$ cat src/rtl/pc_update_unit.sv
// Program-counter register stage with EPC and exception vector sequencer.
// PC is written from the PC source mux under unconditional or branch-
// conditional control; an exception saves PC-4 into EPC, fetches the
// handler byte from the vector table (bytes 253..255) and loads it into PC.
module pc_update_unit #(
    parameter logic [31:0] RESET_PC    = 32'h0000_0000,
    parameter int          MEM_LATENCY = 1
) (
    input  logic        clk,
    input  logic        reset,
    input  logic [31:0] pc_next,
    input  logic        pc_write,
    input  logic        pc_write_cond,
    input  logic [1:0]  branch_op,
    input  logic        alu_zero,
    input  logic        alu_gt,
    input  logic        exc_req,
    input  logic [1:0]  exc_code,
    input  logic [31:0] exc_vec_data,
    output logic [31:0] pc_out,
    output logic [31:0] epc_out,
    output logic        exc_busy,
    output logic        exc_mem_read,
    output logic [31:0] exc_vec_addr
);

    typedef enum logic [1:0] {
        ST_IDLE     = 2'd0,
        ST_VEC_REQ  = 2'd1,
        ST_VEC_WAIT = 2'd2,
        ST_VEC_LOAD = 2'd3
    } state_t;

    // Last wait-counter value before the vector byte is valid.
    localparam logic [2:0] WAIT_LAST = 3'(MEM_LATENCY - 1);

    state_t      state_q, state_d;
    logic [31:0] pc_q, pc_d;
    logic [31:0] epc_q, epc_d;
    logic [1:0]  code_q, code_d;
    logic [2:0]  cnt_q, cnt_d;
    logic        busy_q, busy_d;
    logic        rd_q, rd_d;
    logic [31:0] addr_q, addr_d;
    logic        take_s;
    logic        unused_vec_hi_s;

    // Branch condition evaluation from the ALU flags.
    function automatic logic branch_cond(input logic [1:0] op,
                                         input logic zero,
                                         input logic gt);
        logic c;
        case (op)
            2'b00:   c = zero;
            2'b01:   c = !zero;
            2'b10:   c = zero | !gt;
            2'b11:   c = gt;
            default: c = 1'b0;
        endcase
        return c;
    endfunction

    // Only the low byte of the vector word is a handler address.
    assign unused_vec_hi_s = ^exc_vec_data[31:8];

    // PC write enable: unconditional, or conditional with branch taken.
    always_comb begin
        take_s = pc_write | (pc_write_cond & branch_cond(branch_op, alu_zero, alu_gt));
    end

    // Next-state logic for the sequencer, PC, EPC, latched code and counter.
    always_comb begin
        state_d = state_q;
        pc_d    = pc_q;
        epc_d   = epc_q;
        code_d  = code_q;
        cnt_d   = cnt_q;
        case (state_q)
            ST_IDLE: begin
                if (exc_req) begin
                    // Exception wins over any PC write in the same cycle.
                    epc_d   = pc_q - 32'd4;
                    code_d  = (exc_code == 2'b11) ? 2'b00 : exc_code;
                    state_d = ST_VEC_REQ;
                end else if (take_s) begin
                    pc_d = pc_next;
                end else begin
                    pc_d = pc_q;
                end
            end
            ST_VEC_REQ: begin
                cnt_d   = 3'd0;
                state_d = ST_VEC_WAIT;
            end
            ST_VEC_WAIT: begin
                cnt_d = cnt_q + 3'd1;
                if (cnt_q == WAIT_LAST) begin
                    state_d = ST_VEC_LOAD;
                end else begin
                    state_d = ST_VEC_WAIT;
                end
            end
            ST_VEC_LOAD: begin
                pc_d    = {24'h00_0000, exc_vec_data[7:0]};
                state_d = ST_IDLE;
            end
            default: begin
                state_d = ST_IDLE;
            end
        endcase
    end

    // Moore output decodes, computed from the next state so they register in step with it.
    always_comb begin
        busy_d = (state_d != ST_IDLE);
        rd_d   = (state_d == ST_VEC_REQ) || (state_d == ST_VEC_WAIT);
        if (busy_d) begin
            addr_d = 32'd253 + {30'd0, code_d};
        end else begin
            addr_d = 32'd0;
        end
    end

    // State and output registers; reset aborts any sequence in progress.
    always_ff @(posedge clk or negedge reset) begin
        if (!reset) begin
            state_q <= ST_IDLE;
            pc_q    <= RESET_PC;
            epc_q   <= 32'd0;
            code_q  <= 2'd0;
            cnt_q   <= 3'd0;
            busy_q  <= 1'b0;
            rd_q    <= 1'b0;
            addr_q  <= 32'd0;
        end else begin
            state_q <= state_d;
            pc_q    <= pc_d;
            epc_q   <= epc_d;
            code_q  <= code_d;
            cnt_q   <= cnt_d;
            busy_q  <= busy_d;
            rd_q    <= rd_d;
            addr_q  <= addr_d;
        end
    end

    assign pc_out       = pc_q;
    assign epc_out      = epc_q;
    assign exc_busy     = busy_q;
    assign exc_mem_read = rd_q;
    assign exc_vec_addr = addr_q;

endmodule

$ cat config.mk
export PLATFORM = ihp-sg13g2
export DESIGN_NAME = pc_update_unit
export DESIGN_NICKNAME = d
export VERILOG_FILES = /design/src/rtl/pc_update_unit.sv
export SDC_FILE = /design/constraint.sdc
export NUM_CORES = 1
export LEC_CHECK = 0
export BUFFER_PORTS_ARGS = -buffer_cell sg13g2_buf_2
export CAP_MARGIN = 15
export CORE_AREA = 24 24 144 147
export CTS_CLUSTER_DIAMETER = 200
export CTS_CLUSTER_SIZE = 7
export DETAILED_ROUTE_END_ITERATION = 8
export DIE_AREA = 0 0 168 171
export PLACE_DENSITY = 0.82
export SKIP_CTS_REPAIR_TIMING = 1
export SYNTH_ARGS = -nofsm -noshare
export SYNTH_HDL_FRONTEND = slang
export SYNTH_SLANG_ARGS = --single-unit
$ cat constraint.sdc
create_clock -name clk -period 1.78 [get_ports clk]
set_clock_uncertainty 0.15 [all_clocks]
set_input_delay 0.178 -clock clk [delete_from_list [all_inputs] [get_ports clk]]
set_output_delay 0.178 -clock clk [all_outputs]
set_load 0.02 [all_outputs]
==> results.yml, run 1 <==
critical_path:
  crit_required_ns: 1.84
  r2r_cells: 5
  critPathKind: "input pin to flip-flop"
  cp.arrival_ns: 1.73
  critPathCaptureType: "flip-flop"
  cpMaxStageDelayCell: "dlygate4sd3_1"
  cp_slowest_stage_delay_ns: 0.37
  worstPathCellList: "dlygate4sd3_1 -> buf_2 -> nor2_1 -> o21ai_1 -> a21o_1 -> buf_1 -> mux2_1 -> mux2_1 -> dlygate4sd3_1"
  r2r_start: "pc_out[3]"
  start_kind: "input pin"
  timing.rr.end: "epc_out[25]"
  reg2reg_slack_ns: 0.16
  worstPathMaxFanout: 8
clock_tree:
  clk_latency_ns: 0.33
  clock_path_buffers: 2
  cts_inserted_buffers: 17
  cts_tree: "done"
  htreeDepth: 4
  clkTransAtPathRegs_ns: 0.03
  cts_root_buffer: "buf_4"
  cts.sinks: 77
placed_design:
  io_buffers: 125
  dp_hpwl_um: 13700
  gp_congestion: 0.574
  dp.cells: 569
floorplan:
  num_io_pins: 173
  tap-cell-count: 0
  core_um2: 14100
  die-area_um2: 28700
  die_height_um: 171
  rows: 31
  initial_core_util_pct: 49.5
  die_x_um: 168
timing:
  post-route-period-util_pct: 93.7
  hold_viol_final: 0
  maxSlewViolCount: 0
  tns_ns: 0
  drv_fanout: 1
  fmaxAchievable_mhz: 599
  relSlewSlack_pct: 88.6
  min_period_ns: 1.67
  worst_pin_slew_ns: 0.287
  setup-violations-final: 0
layout:
  finish.utilization_pct: 66.6
  final_cells: 632
  layout-drive-gt1-share_pct: 23.9
  final_nets: 706
  antenna_cells: 0
  area_growth_pct: 34.4
yosys:
  yosysMostFrequentCell: "dfrbpq_1"
  ys_warn_count: 1
  synth_top_flop_cell: "dfrbpq_1"
  ys_top_cells_by_count: "dfrbpq_1, o21ai_1, nand2_1, buf_1, nand3_1"
  synth_seq_cells: 77
  synthTopCellsByArea: "dfrbpq_1, o21ai_1, nand2_1, buf_1, nand3_1"
  syn_avg_cell_area_um2: 16.4
  synth_cell_types: 27
  netlist_instances: 425
  synth_top_cell_by_area: "dfrbpq_1"
  yosys.area.top_type_share_pct: 54.2
  netlist_area_um2: 6960
  seq_area_frac_synth_pct: 54.2
routing:
  final_antenna_net_count: 0
  wl_metal4_um: 687
  drcViolationCount: 0
  wl_metal2_um: 9320
  vias_per_cell: 5.82
  route.metal3.wl_um: 7920
  wl_um: 17900
  vias: 3677
  routedWlPerCell_um: 28.4
  dr.pass1.iters: 4
  drt-initial-drc-count: 247
power_and_ir_drop:
  p_per_area_nw_per_um2: 784
  leakage_nw: 364
  ir_drop_mv: 8.21
  power_mw: 7.34
grt:
  antenna_found_initial: 0
  grt_pass1_vias: 3418
  grt_pass1_wl_um: 24700
  grt_max_degree: 17
  track_usage_pct: 7.80
  overflow: 0
status:
  violations: "fanout limit"
  status: "finished with violations"
hold_path:
  hold_path_class: "input pin to flip-flop"
  hold_path.startpoint: "exc_code[1]"
  whs_endpoint: "code_q[0]"
  hold_depth: 3
run:
  drv_cap: 0
[layout make-up]
cell class | instances | area (um2)
Tie cell | 23 | 167
Timing Repair Buffer | 217 | 2210
Multi-Input combinational cell | 278 | 2710
Clock inverter | 3 | 16.3
Fill cell | 672 | 4700
Inverter | 17 | 92.5
Sequential cell | 77 | 3770
Clock buffer | 17 | 392
[metal layers]
| layer | global-route usage, % | share of wire [%] |
|---|---|---|
| Metal3 | 12.3 | 44 |
| Metal5 | 0 | 0 |
| Metal4 | 0 | 3.8 |
| Metal2 | 19.8 | 52 |
[where the power goes]
| part | switching [mW] | internal (mW) |
|---|---|---|
| clock | 0.445 | 0.681 |
| sequential | 0.369 | 3.37 |
| combinational | 1.48 | 0.998 |
| total | 2.29 | 5.05 |
[layout by cell type (no fill, tap or decap), drive strengths merged]
cell / count
a21o: 5
a21oi: 11
a221oi: 7
a22oi: 3
and2: 2
buf: 191
dfrbpq: 77
dlygate4sd3: 43
inv: 20
mux2: 10
nand2: 56
nand2b: 3
nand3: 34
nand3b: 1
nand4: 3
nor2: 22
nor2b: 12
nor3: 17
nor4: 9
o21ai: 57
or2: 2
or3: 3
tielo: 23
xnor2: 15
xor2: 6
[worst max-delay path, delay by kind of cell]
kind,cells,cell delay (ns)
AOI/OAI and AO/OA,2,0.21
buffers and inverters,4,0.98
muxes,2,0.27
and+or+nand+nor,1,0.09
[metrics by stage]
step / setup slack (ns) / hold slack, ns / cell area (um2)
global placement: 0.264 / 0.121 / 8250
finish: 0.112 / 0.0182 / 9360
floorplan: 0.310 / 0.125 / 7120
detailed placement: 0.177 / 0.125 / 8250
CTS: 0.170 / -0.154 / 8660
global route: -0.0116 / 0.00465 / 9360
[state kept, by name, indices dropped and copies added (netlist names)]
signal	count
exc_busy	1
code_q	2
pc_out	32
state_q	2
epc_out	32
exc_vec_addr	4
cnt_q	3
exc_mem_read	1
[kinds of logic after synthesis]
| kind of cell | Yosys count | share of synthesized area (%) |
|---|---|---|
| XOR/XNOR | 21 | 4.38 |
| other | 1 | 0.104 |
| AO/OA/AOI/OAI | 83 | 11.7 |
| buffers and inverters | 69 | 6.83 |
| flip-flops | 77 | 54.2 |
| AND/OR/NAND/NOR | 164 | 20.2 |
| multiplexers | 10 | 2.61 |
[worst max path at each step]
stage / startpoint / end / slack, ns / cells after the start
6_report: exc_req / pc_out[0] / 0.11 / 9
3_3_place_gp: pc_out[3] / epc_out[25] / 0.26 / 5
2_1_floorplan: pc_out[4] / epc_out[25] / 0.31 / 5
5_1_grt: exc_req / pc_out[0] / -0.01 / 9
4_1_cts: pc_out[3] / epc_out[25] / 0.17 / 5
3_5_place_dp: pc_out[3] / epc_out[25] / 0.18 / 5
No activity file was read; power rests on OpenSTA's default activity.
==> run 2, diff against run 1 <==
--- a/config.mk
+++ b/config.mk
@@ -5,13 +5,14 @@
 export SDC_FILE = /design/constraint.sdc
 export NUM_CORES = 1
 export LEC_CHECK = 0
+export ABC_AREA = 1
 export BUFFER_PORTS_ARGS = -buffer_cell sg13g2_buf_2
 export CAP_MARGIN = 15
-export CORE_AREA = 24 24 144 147
+export CORE_AREA = 24 24 142 145
 export CTS_CLUSTER_DIAMETER = 200
 export CTS_CLUSTER_SIZE = 7
 export DETAILED_ROUTE_END_ITERATION = 8
-export DIE_AREA = 0 0 168 171
+export DIE_AREA = 0 0 166 169
 export PLACE_DENSITY = 0.82
 export SKIP_CTS_REPAIR_TIMING = 1
 export SYNTH_ARGS = -nofsm -noshare
==> run 2 against run 1 <==
  * The flow finishes with violations (fanout limit, setup timing)
  * Clock power is 8% higher
  * Worst hold slack lost 0.0087 ns
  * Critical path type is now flip-flop to flip-flop
  * Power increased by 7.7%
  * Routed wire length down 2.8%
  * Global-route usage about the same
  * Highest routed layer unchanged
  * Clock-buffer cell count rose by 11
  * Via count shrank 2.7%
  * First-iteration DRC count down 37%
  * Sequential power rose by 3%
  * Critical path depth increased by 3
==> results.yml, run 2 <==
floorplan:
  num_io_pins: 173
  initial_core_util_pct: 48.2
  rows: 31
  die_x_um: 166
  tap-cell-count: 0
  die-area_um2: 28100
  die_height_um: 169
  core_um2: 13800
grt:
  antenna_found_initial: 0
  overflow: 0
  grt_max_degree: 17
  grt_pass1_wl_um: 24500
  grt_pass1_vias: 3572
  track_usage_pct: 7.76
hold_path:
  hold_path_class: "input pin to flip-flop"
  hold_path.startpoint: "exc_code[1]"
critical_path:
  reg2reg_slack_ns: -0.19
  cp.arrival_ns: 2.03
  critPathKind: "flip-flop to flip-flop"
  crit_required_ns: 1.84
  start_kind: "flip-flop"
  timing.rr.end: "epc_out[27]"
  cp.depth: 12
  cp_num_buf_inv: 2
  cpMaxStageDelayCell: "nand4_1"
  critPathTopFamily: "simple AND/OR/NAND/NOR gates"
  r2r_start: "pc_out[3]"
  critPathCaptureType: "flip-flop"
  worstSetupEndpoint: "epc_out[27]"
  worstPathMaxFanout: 4
  cp_slowest_stage_delay_ns: 0.19
  worstPathCellList: "nor2_2 -> nand4_1 -> nor3_2 -> nand4_1 -> nor3_2 -> nand4_1 -> nor3_2 -> nand2_2 -> buf_1 -> buf_1 -> o21ai_1 -> a22oi_1"
  worstSetupStartpoint: "pc_out[3]"
  r2r_cells: 12
timing:
  drv_fanout: 1
  setup_slack_ns: -0.189
  whs_ns: 0.00953
  relSlewSlack_pct: 88.3
  maxSlewViolCount: 0
  hold_viol_final: 0
  min_period_ns: 1.97
  setup-violations-final: 16
  rsz0062_at_grt: "yes"
  tns_ns: -1.71
  post-route-period-util_pct: 111
  fmaxAchievable_mhz: 508
  worst_pin_slew_ns: 0.294
routing:
  vias_per_cell: 5.36
  drt-initial-drc-count: 155
  routedWlPerCell_um: 26.1
  vias: 3578
  dr.pass1.iters: 4
  final_antenna_net_count: 0
  wl_um: 17400
  drcViolationCount: 0
power_and_ir_drop:
  power.internal_mw: 5.35
  p_per_area_nw_per_um2: 840
  leakage_nw: 347
  sw_frac_of_total_pct: 32.3
  ir_drop_mv: 15.8
  comb_power_share_pct: 35.8
  pwr-share-seq_pct: 48.8
  power_mw: 7.91
  p_clk_share_pct: 15.4
  p_sw_mw: 2.56
layout:
  fillers: 649
  area_growth_pct: 41.7
  final_cell_mix: "buf_2, dfrbpq_1, buf_1, inv_1, o21ai_1"
  final_common_cell: "buf_2"
  finish.utilization_pct: 68.3
  antenna_cells: 0
  final_nets: 731
  final_cells: 668
  regArea_um2: 3780
  design_area_um2: 9410
  layout-drive-gt1-share_pct: 26.8
  multiInputGateArea_um2: 2280
yosys:
  ys_top_cells_by_count: "dfrbpq_1, inv_1, buf_1, o21ai_1, nor2_1"
  synth_cell_types: 23
  synthTopCellsByArea: "dfrbpq_1, o21ai_1, a21oi_1, buf_1, inv_1"
  yosys.area.top_type_share_pct: 56.8
  synth_seq_cells: 77
  ys_warn_count: 1
  yosysMostFrequentCell: "dfrbpq_1"
  synth_top_cell_by_area: "dfrbpq_1"
  synth_top_flop_cell: "dfrbpq_1"
  seq_area_frac_synth_pct: 56.8
  netlist_instances: 425
  netlist_area_um2: 6640
  syn_avg_cell_area_um2: 15.6
status:
  violations: "fanout limit, setup timing"
  status: "finished with violations"
placed_design:
  dp_hpwl_um: 13000
  io_buffers: 125
  pre_cts_ws_ns: -0.155
  dp.cells: 588
  dpl-instance-area_um2: 8070
  gp_congestion: 0.572
clock_tree:
  clock_path_buffers: 2
  clkTransAtPathRegs_ns: 0.04
  cts_tree: "done"
  cts.sinks: 77
  cts_inserted_buffers: 17
  htreeDepth: 4
  cts_root_buffer: "buf_4"
  clk_latency_ns: 0.34
run:
  drv_cap: 0
## run 2: cell types whose count changed in the layout (fill, tap and decap cells not counted), sizes merged, moves of 10 or more
cell / change
a21oi: +28
buf: +30
inv: +40
mux2: -10
nand2: -21
nor2: +21
nor2b: -11
o21ai: -13
## run 2: tightest hold or removal path: cells and delay by family
family / cells / cell delay (ns)
simple gates: 1 / 0.04
compound gates: 2 / 0.13
buf+inv: 3 / 0.12
## run 2: cells by family after synthesis
| kind of cell | after synthesis | synth area share [%] |
|---|---|---|
| and+or+nand+nor | 137 | 17.3 |
| buffers and inverters | 103 | 9.80 |
| AOI/OAI and AO/OA | 99 | 14.2 |
| DFF | 77 | 56.8 |
| xor gates and xnor gates | 8 | 1.75 |
| other | 1 | 0.109 |
## run 2: final cells by class
| class | count | area share, % |
|---|---|---|
| clock buffers | 28 | 5.01 |
| inverters | 57 | 3.37 |
| multi-input cells | 244 | 24.2 |
| clock inverters | 3 | 0.173 |
| tie cells | 23 | 1.77 |
| flip-flops and latches | 77 | 40.1 |
| repair buffers | 236 | 25.4 |
## run 2: power by group through the flow
| stage | Sequential (mW) | Combinational (mW) | Clock [mW] |
|---|---|---|---|
| 3_3_place_gp | 3.84 | 2.59 | 0 |
| 4_1_cts | 3.85 | 2.68 | 1.24 |
| 5_1_grt | 3.92 | 3.15 | 1.32 |
| 3_5_place_dp | 3.87 | 2.67 | 0 |
| 2_1_floorplan | 4.22 | 1.15 | 0 |
| 6_report | 3.86 | 2.83 | 1.22 |
## run 2: how the worst min path moves through the flow
stage,cells after the start,to
finish,6,exc_vec_addr[1]
global route,6,exc_vec_addr[1]
CTS,3,pc_out[27]
detailed placement,2,epc_out[1]
global placement,2,epc_out[2]
floorplan,1,cnt_q[2]
## run 2: layer usage
metal / wire length [um] / track usage, % / share of wire (%)
Metal5: 0 / 0 / 0
Metal4: 362 / 0 / 2.1
Metal3: 7920 / 13.1 / 45
Metal2: 9150 / 18.6 / 52
==> run 3, diff against run 2 <==
==> constraint.sdc (replaced) <==
create_clock -name clk -period 1.78 [get_ports clk]
set_clock_uncertainty 0.15 [all_clocks]
set_input_delay 0 -clock clk [delete_from_list [all_inputs] [get_ports clk]]
set_output_delay 0 -clock clk [all_outputs]
set_load 0.02 [all_outputs]
==> run 3 against run 2 <==
  * The flow still finishes with violations (fanout limit, setup timing)
  * Worst hold slack better by 0.021 ns
  * Global-route usage fell by 0.069 points
  * First-iteration DRC count is 60% higher
  * Routed wire length shrank 0.24%
  * Die area unchanged
  * Clock-buffer cell count unchanged
  * Power is 0.60% lower
  * Clock power hardly changed
  * Cell area decreased by 1.2%
  * Non-clock buffer count shrank 9
  * Register-to-register slack better by 0.06 ns
  * Combinational power decreased by 2%
  * Largest power group unchanged
==> results.yml, run 3 (synthesis gave the netlist of run 2 again) <==
hold_path:
  hold_path.startpoint: "branch_op[0]"
  hold_path_class: "input pin to flip-flop"
layout:
  layout-drive-gt1-share_pct: 25.2
  final_cell_mix: "buf_2, dfrbpq_1, buf_1, inv_1, dlygate4sd3_1"
  fillers: 654
  antenna_cells: 0
  design_area_um2: 9300
  finish.utilization_pct: 67.5
  final_nets: 722
  area_growth_pct: 40.0
  final_common_cell: "buf_2"
grt:
  track_usage_pct: 7.70
  antenna_found_initial: 0
  grt_max_degree: 17
  overflow: 0
  grt_pass1_wl_um: 23900
  grt_pass1_vias: 3397
timing:
  rsz0062_at_grt: "yes"
  setup-violations-final: 11
  drv_fanout: 1
  hold_viol_final: 0
  relSlewSlack_pct: 89.0
  maxSlewViolCount: 0
  min_period_ns: 1.91
  post-route-period-util_pct: 107
  setup_slack_ns: -0.130
  worst_pin_slew_ns: 0.276
  fmaxAchievable_mhz: 524
critical_path:
  crit_required_ns: 1.84
  critPathCaptureType: "flip-flop"
  critPathKind: "flip-flop to flip-flop"
  worstPathMaxFanout: 5
  start_kind: "flip-flop"
  worstSetupStartpoint: "pc_out[3]"
  cp.arrival_ns: 1.97
  r2r_start: "pc_out[3]"
floorplan:
  die_height_um: 169
  rows: 31
  initial_core_util_pct: 48.2
  core_um2: 13800
  num_io_pins: 173
  tap-cell-count: 0
  die-area_um2: 28100
  die_x_um: 166
power_and_ir_drop:
  ir_drop_mv: 11.5
  power_mw: 7.86
  leakage_nw: 352
  p_per_area_nw_per_um2: 845
routing:
  drcViolationCount: 0
  vias: 3575
  vias_per_cell: 5.42
  final_antenna_net_count: 0
  dr.pass1.iters: 4
  drt-initial-drc-count: 248
  wl_um: 17400
  routedWlPerCell_um: 26.4
placed_design:
  gp_congestion: 0.575
  pre_cts_ws_ns: -0.129
  io_buffers: 125
  dp_hpwl_um: 13100
  dpl-instance-area_um2: 8010
run:
  drv_cap: 0
clock_tree:
  htreeDepth: 4
  clk_latency_ns: 0.33
  cts_root_buffer: "buf_4"
  clkTransAtPathRegs_ns: 0.04
  cts_inserted_buffers: 17
  cts_tree: "done"
  clock_path_buffers: 2
  cts.sinks: 77
status:
  violations: "fanout limit, setup timing"
  status: "finished with violations"
[run 3: metrics by stage]
stage	hold WS, ns	cells	TNS (ns)
floorplan	-0.0530	447	-2.60
global route	0.0519	659	-3.19
CTS	-0.326	611	-0.888
global placement	0.0187	580	-0.268
detailed placement	0.0277	580	-0.718
finish	0.0301	659	-0.871
[run 3: final timing paths]
check                      slack (ns)  depth (start not counted)          end
min                              0.03                          7    pc_out[8]
min reg2reg                      0.15                          2   epc_out[3]
min in group asynchronous        0.14                          2   pc_out[20]
max in group asynchronous        0.79                          4    code_q[1]
max reg2reg                     -0.13                         12  epc_out[29]
max                             -0.13                         12  epc_out[29]
[run 3: worst max-delay path, cell delays in order (launching register included)]
cell      delay, ns
dfrbpq_2       0.19
nor2_2         0.06
nand4_1        0.17
nor3_2         0.12
nand4_1        0.17
nor3_2         0.12
nand4_1        0.18
nor3_2         0.18
nand2_2        0.12
nor2_2         0.13
nand2_1        0.07
nand2_1        0.07
a21oi_2        0.06
[run 3: layer usage]
metal | part of all wire (%) | wire length (um) | up-vias | global-route usage [%]
Metal5 | 0.14 | 24 | - | 0
Metal1 | - | - | 1854 | -
Metal4 | 3.4 | 590 | 4 | 0.0800
Metal3 | 45 | 7810 | 92 | 13.0
Metal2 | 52 | 8970 | 1625 | 18.3
[run 3: final cells by class]
type / count / area (um2) / share of cell area (%)
multi-input cells: 244 / 2250 / 24.1
inverters: 57 / 316 / 3.39
tie cells: 23 / 167 / 1.79
flip-flops and latches: 77 / 3780 / 40.6
repair buffers: 227 / 2310 / 24.8
clock buffers: 28 / 472 / 5.07
clock inverters: 3 / 16.3 / 0.176
[run 3: report_power, final]
part           internal [mW]  switching, mW
combinational           1.07           1.70
clock                  0.751          0.474
sequential              3.50          0.371
total                   5.32           2.54
